### config.mk
export PLATFORM = asap7
export DESIGN_NAME = forward_tracker
export DESIGN_NICKNAME = d
export VERILOG_FILES = /design/src/rtl/forward_tracker.sv
export SDC_FILE = /design/constraint.sdc
export NUM_CORES = 1
export LEC_CHECK = 0
export ABC_AREA = 0
export ABC_CLOCK_PERIOD_IN_PS = 270
export BUFFER_PORTS_ARGS = -buffer_cell BUFx4_ASAP7_75t_R
export CAP_MARGIN = 0
export CELL_PAD_IN_SITES_DETAIL_PLACEMENT = 1
export CELL_PAD_IN_SITES_GLOBAL_PLACEMENT = 2
export CORE_ASPECT_RATIO = 1.1
export CORE_MARGIN = 1
export CORE_UTILIZATION = 32
export CORNER = TC
export CTS_CLUSTER_DIAMETER = 40
export DETAILED_ROUTE_END_ITERATION = 7
export HOLD_SLACK_MARGIN = 15.0
export PLACE_DENSITY_LB_ADDON = 0.1
export SLEW_MARGIN = 10
export SYNTH_ARGS = -nofsm -noshare
export SYNTH_HDL_FRONTEND = slang
export SYNTH_SLANG_ARGS = --single-unit
### constraint.sdc
# times in ps, capacitances in fF
create_clock -name clk_i -period 270 [get_ports clk_i]
set_clock_uncertainty 15 [all_clocks]
set_input_delay 40.5 -clock clk_i [delete_from_list [all_inputs] [get_ports clk_i]]
set_output_delay 40.5 -clock clk_i [all_outputs]
set_load 3 [all_outputs]
### src/rtl/forward_tracker.sv
// Operand-forwarding select and load-use hazard detection for the EX stage.
// Tracks the destination registers of the writers between EX and writeback.
module forward_tracker #(
    parameter  int NUM_SRC    = 2,
    parameter  int DEPTH      = 2,
    parameter  int LOAD_STAGE = 2,
    parameter  int CNT_W      = 16,
    localparam int SEL_W      = $clog2(DEPTH + 1)
) (
    input  logic                     clk_i,
    input  logic                     rst_i,
    input  logic                     hold_i,
    input  logic                     flush_i,
    input  logic                     ex_valid_i,
    input  logic [4:0]               ex_rd_i,
    input  logic                     ex_regwrite_i,
    input  logic                     ex_memread_i,
    input  logic [NUM_SRC*5-1:0]     ex_rs_i,
    output logic [NUM_SRC*SEL_W-1:0] fwd_sel_o,
    output logic                     hazard_o,
    output logic [CNT_W-1:0]         stall_cnt_o
);

    typedef struct packed {
        logic       wr;
        logic [4:0] rd;
        logic       ld;
    } slot_t;

    // Slot 1 is the youngest writer (EX/MEM), slot DEPTH the oldest.
    slot_t              slot_q [1:DEPTH];
    slot_t              ex_entry;
    logic [NUM_SRC-1:0] port_hz;

    assign ex_entry = '{wr: ex_valid_i & ex_regwrite_i,
                        rd: ex_rd_i,
                        ld: ex_valid_i & ex_memread_i};

    // NOTE: every output of this block is defaulted before the search loop so no latch is inferred.
    always_comb begin
        fwd_sel_o = '0;
        port_hz   = '0;
        for (int p = 0; p < NUM_SRC; p++) begin
            // Scan oldest to youngest so the youngest matching slot is written last and wins.
            for (int k = DEPTH; k >= 1; k--) begin
                if (slot_q[k].wr && (slot_q[k].rd != 5'd0) &&
                    (slot_q[k].rd == ex_rs_i[5*p +: 5])) begin
                    fwd_sel_o[SEL_W*p +: SEL_W] = SEL_W'(k);
                    port_hz[p]                  = slot_q[k].ld && (k < LOAD_STAGE);
                end
            end
        end
    end

    assign hazard_o = (|port_hz) & ~hold_i;

    // NOTE: state updates use non-blocking assignments so the slot shift reads pre-edge values.
    always_ff @(posedge clk_i) begin
        if (rst_i) begin
            // NOTE: the slots are a handful of flops, not a RAM, so clearing all of them is cheap and required.
            for (int k = 1; k <= DEPTH; k++) begin
                slot_q[k] <= '0;
            end
            stall_cnt_o <= '0;
        end else if (!hold_i) begin
            for (int k = DEPTH; k >= 2; k--) begin
                slot_q[k] <= slot_q[k-1];
            end
            slot_q[1] <= (hazard_o || flush_i) ? slot_t'('0) : ex_entry;
            if (hazard_o && (stall_cnt_o != {CNT_W{1'b1}})) begin
                stall_cnt_o <= stall_cnt_o + 1'b1;
            end
        end
    end

endmodule

==> results of run 1 <==
==> metal layers <==
metal  track usage [%]  share of wire [%]
M3                14.0                 47
M7                   0                  0
M6                   0                  0
M5                1.84                2.8
M4                2.08                4.8
M2                16.8                 46
==> flip-flops by register name, summed over array words and instances (netlist names) <==
signal,flops
stall_cnt_o,16
slot_q,13
==> power by group through the flow <==
stage                     clock network (mW)  logic, mW  registers, mW
after floorplan                            0     0.0292          0.138
after global placement                     0     0.0510          0.138
after detailed placement                   0     0.0512          0.138
after CTS                             0.0724     0.0564          0.133
after global routing                  0.0772     0.0586          0.133
final                                 0.0716     0.0564          0.133
==> through the flow <==
step	worst slack [ps]	hold WS (ps)	instance area (um^2)	TNS [ps]
3_5_place_dp	-34.6	54.5	35.7	-699
5_1_grt	-75.4	15.0	40.2	-1452
6_report	-64.5	16.6	40.2	-1198
3_3_place_gp	-33.3	53.8	35.7	-670
4_1_cts	-66.2	16.0	39.1	-1182
2_1_floorplan	-32.6	21.2	26.5	-423
==> logic make-up after synthesis <==
group | after synthesis
AOI/OAI and AO/OA | 45
xor gates and xnor gates | 30
buffers and inverters | 40
DFF | 29
and+or+nand+nor | 59
==> what timing repair did <==
item	4_1_cts	5_1_grt
setup buffers	8	5
endpoints found under the hold margin	11	0
hold buffers	10	0
gates cloned	2	1
endpoints found under the setup margin	28	28
resized for setup	24	19
pin swaps	13	17
==> worst min path at each step <==
| stage | startpoint | slack (ps) | endpoint | cells past startpoint |
|---|---|---|---|---|
| after floorplan | rst_i | 21 | stall_cnt_o[0] | 1 |
| after global placement | rst_i | 54 | stall_cnt_o[0] | 2 |
| after detailed placement | rst_i | 55 | stall_cnt_o[0] | 2 |
| after CTS | ex_rd_i[4] | 16 | slot_q[1][5] | 3 |
| after global routing | ex_rd_i[4] | 15 | slot_q[1][5] | 3 |
| final | ex_rd_i[4] | 17 | slot_q[1][5] | 3 |
==> synth_stat cells, types with 3 or more instances <==
library cell   n  area, um^2
AND3x1         7       0.612
AND3x2         3       0.306
AND4x1         4       0.408
AND5x1         4       0.467
AO21x1        12        1.05
AO32x1         8       0.933
AOI21x1        3       0.350
BUFx2          5       0.365
BUFx3          3       0.262
DFFHQNx1      29        8.46
INVx1         29        1.27
NAND2x1       12        1.05
NOR2x1         9       0.787
OA211x2       12        1.40
OA21x2         4       0.408
OR2x2          4       0.350
OR3x1          4       0.350
OR4x1          6       0.612
OR5x1          4       0.467
XNOR2x1        5       0.875
XNOR2x2        5       0.802
XOR2x2        20        3.21
==> cell type report <==
cell class                 count  area share, %
timing repair buffer         106           27.1
multi-input combinational    134           41.2
tap                           70           5.08
inverter                      30           3.41
timing repair inverter         2          0.726
clock buffer                   7           1.38
sequential                    29           21.1
==> critical path, cell delays in order (launching register included) <==
cell	delay, ps
DFFHQNx1	74
AND5x2	49
BUFx3	21
NOR2x2	13
NAND2x1	20
AND4x1	34
BUFx6f	20
==> results by group, run 1 <==
Run status
  – Status: complete, but fails checks
  – Failing checks: setup timing

Timing
  – Tcrit/Tclk final: 124%
  – Max Clk Rate: 2990 MHz
  – Worst setup margin: -64.5 ps
  – Final Hold Viols: 0
  – Post-layout min period: 334 ps
  – # setup viols final: 28
  – Max-slew violations: 0
  – RSZ-0062 raised after global routing: true
  – Slew @ Worst Pin: 59.0 ps
  – Relative max-transition margin: 81.5%

Route
  – M4 routed WL: 33 um
  – WL/cell: 1.81 um
  – Antenna Nets Post-Route: 0
  – Post-route DRC: 0
  – DR WL M3: 320 um
  – DR vias/cell: 5.96
  – WL M2: 312 um
  – WL final: 685 um
  – DR pass1 iterations: 3
  – Initial DRC Count: 34
  – DR vias: 2254

Clock network
  – CTS root buf: BUFx2
  – TritonCTS Buffers: 5
  – H-tree depth: 2
  – CTS tree: done
  – Clock Latency Late Sink: 50 ps
  – Maximum root-to-sink buffer count: 2
  – Reg clk slew, reported paths: 26 ps
  – Clock Sinks: 29

Layout
  – Most common cell after layout, fill and taps aside: BUFx3
  – Proportion of layout cells with a drive suffix above 1: 57.5%
  – Multi-input gate area: 16.5 um^2
  – Utilization after layout: 49.5%
  – Most frequent cells in the layout: BUFx3 (42), BUFx4 (37), INVx1 (29), DFFHQNx1 (27), XOR2x2 (20)
  – Filler instances: 555
  – Final Net Count: 330
  – Antenna diodes: 0
  – Reg area: 8.49 um^2
  – Area growth syn-to-layout: 51.9%
  – Post-route insts no fill: 378

Global route
  – Grt total ovfl: 0
  – Global-route wire length before repair: 1100 um
  – Vias in the first global route: 2275
  – Global Route Usage Sum: 7.14%
  – Largest net degree at the start of global routing: 21

Yosys
  – Xor/xnor cell area share of the yosys netlist: 18.5%
  – Syn Inst Count: 203
  – Sequential-to-total area share from yosys stat: 32.0%
  – Ys async rst share: 0%
  – Syn Nets: 225
  – Average cell area after synthesis: 0.130 um^2
  – Area share of and/or/nand/nor cells after synthesis: 21.4%
  – Post-synth cell types: 30
  – Compound-Gate Fraction of Synth Area: 19.6%
  – Mapped Area: 26.4 um^2
  – Adder-cell share of the synthesized area: 0%
  – Register bit total from synthesis: 29
  – Syn. warnings: 1
  – Primary FF master, synth: DFFHQNx1
  – Largest family of logic cells by synthesized area: simple AND/OR/NAND/NOR gates

Floorplanning
  – Die X: 10.7 um
  – Core ar.: 81.1 um^2
  – Boundary Pins: 43
  – Initial Util: 32.6%
  – Die area: 123 um^2
  – Die Ht: 11.5 um
  – Row cnt: 35

Placement
  – IO Port Bufs: 42
  – DPL Wire Length: 511 um
  – Placed Cells: 347
  – GPL Wtd Cong: 0.532

Critical path
  – Worst R2R Setup Slack: -48 ps
  – CP endpoint kind: primary output
  – Max Fanout on Critical Path: 5
  – Critical register-to-register path startpoint: slot_q[1][3]
  – R2R cell count: 7
  – Worst reg2reg endpoint: stall_cnt_o[2]
  – Critical Path Start: slot_q[1][4]
  – Crit start category: register
  – CP arrival: 279 ps
  – Worst Setup EP: fwd_sel_o[1]
  – Crit Path Class: reg -> out
  – CP required: 215 ps

Power
  – Combinational Power Share: 21.6%
  – Register share of total power: 50.9%
  – Design Power: 0.261 mW
  – Peak supply drop: 1.59 mV
  – Leakage power: 44.0 nW
  – PD cells: 6490 nW/um^2
  – Switching Fraction: 25.3%
  – Internal power: 0.195 mW
  – Switching pwr: 0.0659 mW
  – Clock network power share: 27.5%

Hold path
  – Hold Path Class: in -> reg

Job
  – Max-Cap Viols: 0
Power figures use the tool's default switching activity.
==> inputs of run 2 (changes only) <==
--- a/config.mk
+++ b/config.mk
@@ -6,14 +6,14 @@
 export NUM_CORES = 1
 export LEC_CHECK = 0
 export ABC_AREA = 0
-export ABC_CLOCK_PERIOD_IN_PS = 270
+export ABC_CLOCK_PERIOD_IN_PS = 435
 export BUFFER_PORTS_ARGS = -buffer_cell BUFx4_ASAP7_75t_R
 export CAP_MARGIN = 0
 export CELL_PAD_IN_SITES_DETAIL_PLACEMENT = 1
 export CELL_PAD_IN_SITES_GLOBAL_PLACEMENT = 2
 export CORE_ASPECT_RATIO = 1.1
 export CORE_MARGIN = 1
-export CORE_UTILIZATION = 32
+export CORE_UTILIZATION = 38
 export CORNER = TC
 export CTS_CLUSTER_DIAMETER = 40
 export DETAILED_ROUTE_END_ITERATION = 7
==> constraint.sdc (replaced) <==
# times in ps, capacitances in fF
create_clock -name clk_i -period 435 [get_ports clk_i]
set_clock_uncertainty 15 [all_clocks]
set_input_delay 21.75 -clock clk_i [delete_from_list [all_inputs] [get_ports clk_i]]
set_output_delay 21.75 -clock clk_i [all_outputs]
set_load 3 [all_outputs]
==> run 2 against run 1 <==
Compared with the run above: the flow now finishes without violations; die area fell by 13%; flip-flop and latch count did not move; combinational power fell by 48%; sequential power fell by 38%; via count fell by 6.7%; count of clock-buffer cells in the layout did not move; highest routed layer unchanged.
==> results by group, run 2 (synthesis gave the netlist of run 1 again) <==
Route
  – WL final: 634 um (-7.4%)
  – Initial DRC Count: 48 (+41%)
  – WL/cell: 1.90 um (+5.1%)
  – M4 routed WL: 41 um (+24%)
  – Post-route DRC: 0 (unchanged)
  – DR WL M3: 338 um (+5.6%)
  – DR pass1 iterations: 2 (-1)
  – DR vias: 2102 (-6.7%)
  – WL M2: 228 um (-27%)
  – Antenna Nets Post-Route: 0 (unchanged)
  – DR vias/cell: 6.31 (+5.9%)

Layout
  – Filler instances: 488 (-12%)
  – Biggest regs: stall_cnt_o: 16 flops, slot_q: 13 flops
  – Antenna diodes: 0 (unchanged)
  – Most frequent cells in the layout: BUFx4 (42), BUFx2 (33), INVx1 (29), DFFHQNx1 (29), XOR2x2 (20)
  – Proportion of layout cells with a drive suffix above 1: 48.0% (-9.5 points)
  – Area growth syn-to-layout: 29.3%
  – Max reg flops: 16 (unchanged)
  – Final Net Count: 291 (-12%)
  – Most common cell after layout, fill and taps aside: BUFx4
  – Reg area: 8.46 um^2 (-0.34%)
  – Reg with most FFs: stall_cnt_o
  – Fin area: 34.2 um^2 (-15%)
  – Multi-input gate area: 15.7 um^2 (-5.0%)

Critical path
  – CP arrival: 341 ps (+62 ps)
  – Critical register-to-register path startpoint: slot_q[1][4]
  – R2R cell count: 6 (-1)
  – Crit start category: register
  – Crit path max-delay cell type: DFFHQNx1
  – CP required: 398 ps (+184 ps)
  – Crit Path Class: reg -> out
  – Critical path depth: 5 (-1)
  – Buf/Inv on CP: 2 (unchanged)
  – Crit-path max cell delay: 81 ps (+7 ps)
  – Critical Path Start: slot_q[1][4]
  – Worst reg2reg endpoint: stall_cnt_o[6]
  – Max Fanout on Critical Path: 22 (+17)
  – Worst R2R Setup Slack: 100 ps (+148 ps)
  – CP cell instances: XNOR2x2 -> OR5x1 -> AO21x2 -> INVx3 -> BUFx4
  – Top Family by Delay on Critical Path: flip-flops
  – CP endpoint kind: primary output

Placement
  – IO Port Bufs: 42 (unchanged)
  – Placed instance area: 31.7 um^2 (-11%)
  – Setup WS pre-CTS: 102 ps (+136 ps)
  – DPL Wire Length: 486 um (-4.9%)
  – GPL Wtd Cong: 0.521 (-2.1%)

Floorplanning
  – Die X: 9.95 um (-6.7%)
  – Die Ht: 10.7 um (-6.8%)
  – Boundary Pins: 43 (unchanged)
  – Initial Util: 38.8% (+6.2 points)
  – Row cnt: 32 (-8.6%)
  – Die area: 107 um^2 (-13%)
  – Core ar.: 68.1 um^2 (-16%)

Hold path
  – Hold Path Class: in -> reg
  – Hold Crit Start: ex_memread_i
  – Hold depth: 4 (+1)
  – Min-Delay Endpoint: slot_q[1][0]

Timing
  – Final Hold Viols: 0 (unchanged)
  – Relative max-transition margin: 48.0% (-34 points)
  – Slew @ Worst Pin: 166 ps (+107 ps)
  – Max Clk Rate: 2650 MHz
  – Max-slew violations: 0 (unchanged)
  – Tcrit/Tclk final: 86.8%
  – # setup viols final: 0 (-100%)
  – RSZ-0062 raised after global routing: false
  – Post-layout min period: 378 ps
  – Setup TNS: 0 ps (+1198 ps)
  – Worst setup margin: 57.2 ps (+122 ps)

Global route
  – Vias in the first global route: 2170 (-4.6%)
  – Largest net degree at the start of global routing: 26 (+24%)
  – Global Route Usage Sum: 7.57% (+0.43 points)
  – Global-route wire length before repair: 1010 um (-8.4%)
  – Grt total ovfl: 0 (unchanged)

Clock network
  – CTS tree: done
  – Post-CTS setup buffer count: 0 (-8)
  – Maximum root-to-sink buffer count: 2 (unchanged)
  – Clock Latency Late Sink: 50 ps (about the same)
  – Post-CTS Resized: 0 (-100%)
  – Clock Sinks: 29 (unchanged)
  – CTS root buf: BUFx2
  – TritonCTS Buffers: 5 (unchanged)
  – H-tree depth: 2 (unchanged)
  – Reg clk slew, reported paths: 27 ps (about the same)

Power
  – PD cells: 4590 nW/um^2 (-29%)
  – Design Power: 0.157 mW (-40%)
  – Peak supply drop: 1.12 mV (-29%)
  – Leakage power: 31.1 nW (-29%)

Job
  – Max-Cap Viols: 0 (unchanged)

Run status
  – Status: completed
==> run 2: cell count changes in the layout (fill, tap and decap cells not counted), sizes merged <==
cell / delta
BUF: -37
INV: -2
==> run 2: repair_timing <==
item	CTS	global route
endpoints found under the hold margin	18	0
setup endpoints to repair	0	0
hold buffers	27	0
==> run 2: final cells by class <==
cell class                      instances  share of cell area (%)
Clock buffer                            7                    1.62
Inverter                               30                    3.92
Multi-Input combinational cell        134                    46.0
Sequential cell                        29                    24.7
Tap cell                               64                    5.46
Timing Repair Buffer                   69                    18.3
==> run 2: power breakdown <==
part / total, mW / leakage (nW) / switching (mW) / internal [mW]
clock: 0.0448 / 0.546 / 0.0267 / 0.0181
sequential: 0.0829 / 6.40 / 0.00278 / 0.0801
combinational: 0.0291 / 24.1 / 0.0101 / 0.0189
total: 0.157 / 31.1 / 0.0396 / 0.117
==> run 2: worst max-delay path by stage <==
stage                                 to  slack (ps)
after floorplan           stall_cnt_o[5]         129
after global placement    stall_cnt_o[6]         106
after detailed placement  stall_cnt_o[6]         102
after CTS                       hazard_o          56
after global routing            hazard_o          44
final                           hazard_o          57
==> run 2: stage by stage <==
step | hold slack (ps) | utilization, % | std cells
floorplan | 2.44 | - | 203
global placement | 33.7 | 46.5 | 299
detailed placement | 35.3 | 46.5 | 299
CTS | 17.7 | 50.2 | 333
global route | 18.1 | 50.2 | 333
finish | 19.9 | 50.2 | 333
==> run 2: worst register-to-register path: cells and delay by family (launching register included) <==
kind            cells  stage delay [ps]
compound gates      2               73
xor+xnor            1               46
buf+inv             1               35
flops               1               81
simple gates        2               74
==> run 2: routing by layer <==
layer	vias to the layer above	share of wire, %	GRT usage [%]
M2	1172	36	14.3
M4	24	6.5	2.29
M5	0	4.1	2.56
M1	826	-	-
M6	0	0	0
M7	-	0	0
M3	80	53	17.3
==> inputs of run 3 (changes only) <==
--- a/config.mk
+++ b/config.mk
@@ -8,7 +8,7 @@
 export ABC_AREA = 0
 export ABC_CLOCK_PERIOD_IN_PS = 435
 export BUFFER_PORTS_ARGS = -buffer_cell BUFx4_ASAP7_75t_R
-export CAP_MARGIN = 0
+export CAP_MARGIN = 20
 export CELL_PAD_IN_SITES_DETAIL_PLACEMENT = 1
 export CELL_PAD_IN_SITES_GLOBAL_PLACEMENT = 2
 export CORE_ASPECT_RATIO = 1.1
@@ -18,6 +18,7 @@
 export CTS_CLUSTER_DIAMETER = 40
 export DETAILED_ROUTE_END_ITERATION = 7
 export HOLD_SLACK_MARGIN = 15.0
+export MAX_ROUTING_LAYER = M5
 export PLACE_DENSITY_LB_ADDON = 0.1
 export SLEW_MARGIN = 10
 export SYNTH_ARGS = -nofsm -noshare
==> run 3 against run 2 <==
Compared with the run above: fmax about the same; cell area increased by 0.73%; die area unchanged; first-iteration DRC count decreased by 17%; final cell count increased by 0.30%; flip-flop and latch count unchanged; worst hold slack got worse by 1.1 ps; worst setup slack about the same; highest routed layer unchanged.
==> results by group, run 3 (synthesis gave the netlist of run 1 again) <==
Power
  – Internal power: 0.129 mW (+9.7%)
  – Peak supply drop: 1.50 mV (+34%)
  – Design Power: 0.170 mW (+8.7%)
  – Combinational Power Share: 17.1% (-1.4 points)
  – Register share of total power: 48.6% (-4.3 points)
  – PD cells: 4950 nW/um^2 (+7.9%)
  – Leakage power: 31.5 nW (+1.2%)
  – Switching pwr: 0.0418 mW (+5.5%)
  – Switching Fraction: 24.5% (-0.73 points)
  – Clock network power share: 34.3% (+5.7 points)

Route
  – DR WL M3: 338 um (unchanged)
  – WL final: 629 um (-0.79%)
  – WL/cell: 1.88 um (-1.1%)
  – WL M2: 235 um (+3.1%)
  – Post-route DRC: 0 (unchanged)
  – DR vias: 2030 (-3.4%)
  – DR vias/cell: 6.08 (-3.7%)
  – DR pass1 iterations: 3 (+1)
  – Antenna Nets Post-Route: 0 (unchanged)
  – M4 routed WL: 30 um (-27%)
  – Initial DRC Count: 40 (-17%)

Layout
  – Max reg flops: 16 (unchanged)
  – Post-route insts no fill: 334 (+0.30%)
  – Antenna diodes: 0 (unchanged)
  – Final Net Count: 291 (unchanged)
  – Proportion of layout cells with a drive suffix above 1: 48.1% (+0.19 points)
  – Reg with most FFs: stall_cnt_o
  – Biggest regs: stall_cnt_o: 16 flops, slot_q: 13 flops
  – Area growth syn-to-layout: 30.3%
  – Utilization after layout: 50.6% (+0.36 points)
  – Most common cell after layout, fill and taps aside: BUFx4
  – Most frequent cells in the layout: BUFx4 (42), BUFx2 (32), INVx1 (29), DFFHQNx1 (29), XOR2x2 (20)

Global route
  – Largest net degree at the start of global routing: 26 (unchanged)
  – Global Route Usage Sum: 9.75% (+2.2 points)
  – Grt total ovfl: 0 (unchanged)
  – Global-route wire length before repair: 1010 um (about the same)
  – Vias in the first global route: 2167 (-0.14%)

Critical path
  – Crit-path max cell delay: 82 ps (about the same)
  – Crit start category: register
  – CP arrival: 341 ps (about the same)
  – CP required: 398 ps (about the same)
  – Crit path max-delay cell type: DFFHQNx1
  – Buf/Inv on CP: 2 (unchanged)
  – CP cell instances: XNOR2x2 -> OR5x1 -> AO21x2 -> INVx3 -> BUFx4
  – CP endpoint kind: primary output
  – Top Family by Delay on Critical Path: flip-flops
  – Crit Path Class: reg -> out
  – Max Fanout on Critical Path: 22 (unchanged)

Floorplanning
  – Initial Util: 38.8% (unchanged)
  – Die area: 107 um^2 (unchanged)
  – Core ar.: 68.1 um^2 (unchanged)
  – Row cnt: 32 (unchanged)
  – Die X: 9.95 um (unchanged)
  – Boundary Pins: 43 (unchanged)
  – Die Ht: 10.7 um (unchanged)

Timing
  – Post-layout min period: 378 ps (-0.0295 ps)
  – Relative max-transition margin: 48.8% (+0.77 points)
  – RSZ-0062 raised after global routing: false
  – Setup TNS: 0 ps (unchanged)
  – # setup viols final: 0 (unchanged)
  – Tcrit/Tclk final: 86.8% (about the same)
  – Max Clk Rate: 2650 MHz (about the same)
  – Max-slew violations: 0 (unchanged)
  – Slew @ Worst Pin: 164 ps (-2.45 ps)
  – Final Hold Viols: 0 (unchanged)

Placement
  – DPL Wire Length: 487 um (+0.23%)
  – IO Port Bufs: 42 (unchanged)
  – Placed Cells: 299 (unchanged)
  – GPL Wtd Cong: 0.588 (+13%)

Clock network
  – Clock Sinks: 29 (unchanged)
  – Reg clk slew, reported paths: 31 ps (+4 ps)
  – Maximum root-to-sink buffer count: 2 (unchanged)
  – TritonCTS Buffers: 5 (unchanged)
  – CTS root buf: BUFx2
  – H-tree depth: 2 (unchanged)
  – Clock Latency Late Sink: 51 ps (about the same)
  – CTS tree: done

Run status
  – Status: completed

Job
  – Max-Cap Viols: 0 (unchanged)

Hold path
  – Hold Path Class: in -> reg
-- run 3: cell count changes in the layout (fill, tap and decap cells not counted), sizes merged --
cell | before | now
BUF | 76 | 77
-- run 3: layout make-up --
class	count	area (um^2)
fillers	498	33.7
well taps	64	1.87
multi-input cells	134	15.7
repair buffers	69	6.25
clock buffers	8	0.802
flip-flops and latches	29	8.46
inverters	30	1.34
-- run 3: timing repair --
action / CTS / global route
hold endpoints to repair: 18 / 0
setup buffers: 0 / 0
hold buffers: 27 / 0
gates resized for setup: 0 / 0
-- run 3: tightest hold or removal path, delay by kind of cell --
| family | cells | cell delay [ps] |
|---|---|---|
| buffers and inverters | 3 | 58 |
| AOI/OAI and AO/OA | 1 | 22 |
-- run 3: power groups by stage --
stage	clock (mW)	combinational [mW]	sequential, mW
after global routing	0.0615	0.0302	0.0830
after global placement	0	0.0248	0.0863
after detailed placement	0	0.0254	0.0863
final	0.0584	0.0292	0.0829
after CTS	0.0588	0.0291	0.0829
after floorplan	0	0.0181	0.0854
-- run 3: layer usage --
metal | GRT usage (%) | up-vias | share of wire, %
M1 | - | 827 | -
M2 | 14.2 | 1104 | 37
M3 | 17.5 | 77 | 54
M4 | 1.87 | 22 | 4.8
M5 | 2.44 | 0 | 4.0
M6 | - | 0 | 0
M7 | - | - | 0
-- run 3: path summary, 6_finish.rpt --
check | startpoint | endpoint | slack (ps) | cells after the start
max reg2reg | slot_q[1][2] | stall_cnt_o[10] | 101 | 6
max | slot_q[1][2] | hazard_o | 57 | 5
min reg2reg | stall_cnt_o[2] | stall_cnt_o[2] | 45 | 1
min | ex_valid_i | slot_q[1][6] | 19 | 4
-- run 3: per-stage QoR --
stage | setup WS, ps | area [um^2] | hold WS [ps]
after floorplan | 129 | 26.4 | 2.44
after global placement | 105 | 31.7 | 33.7
after detailed placement | 103 | 31.7 | 35.3
after CTS | 55.6 | 34.4 | 18.4
after global routing | 43.7 | 34.4 | 15.8
final | 57.2 | 34.4 | 18.8
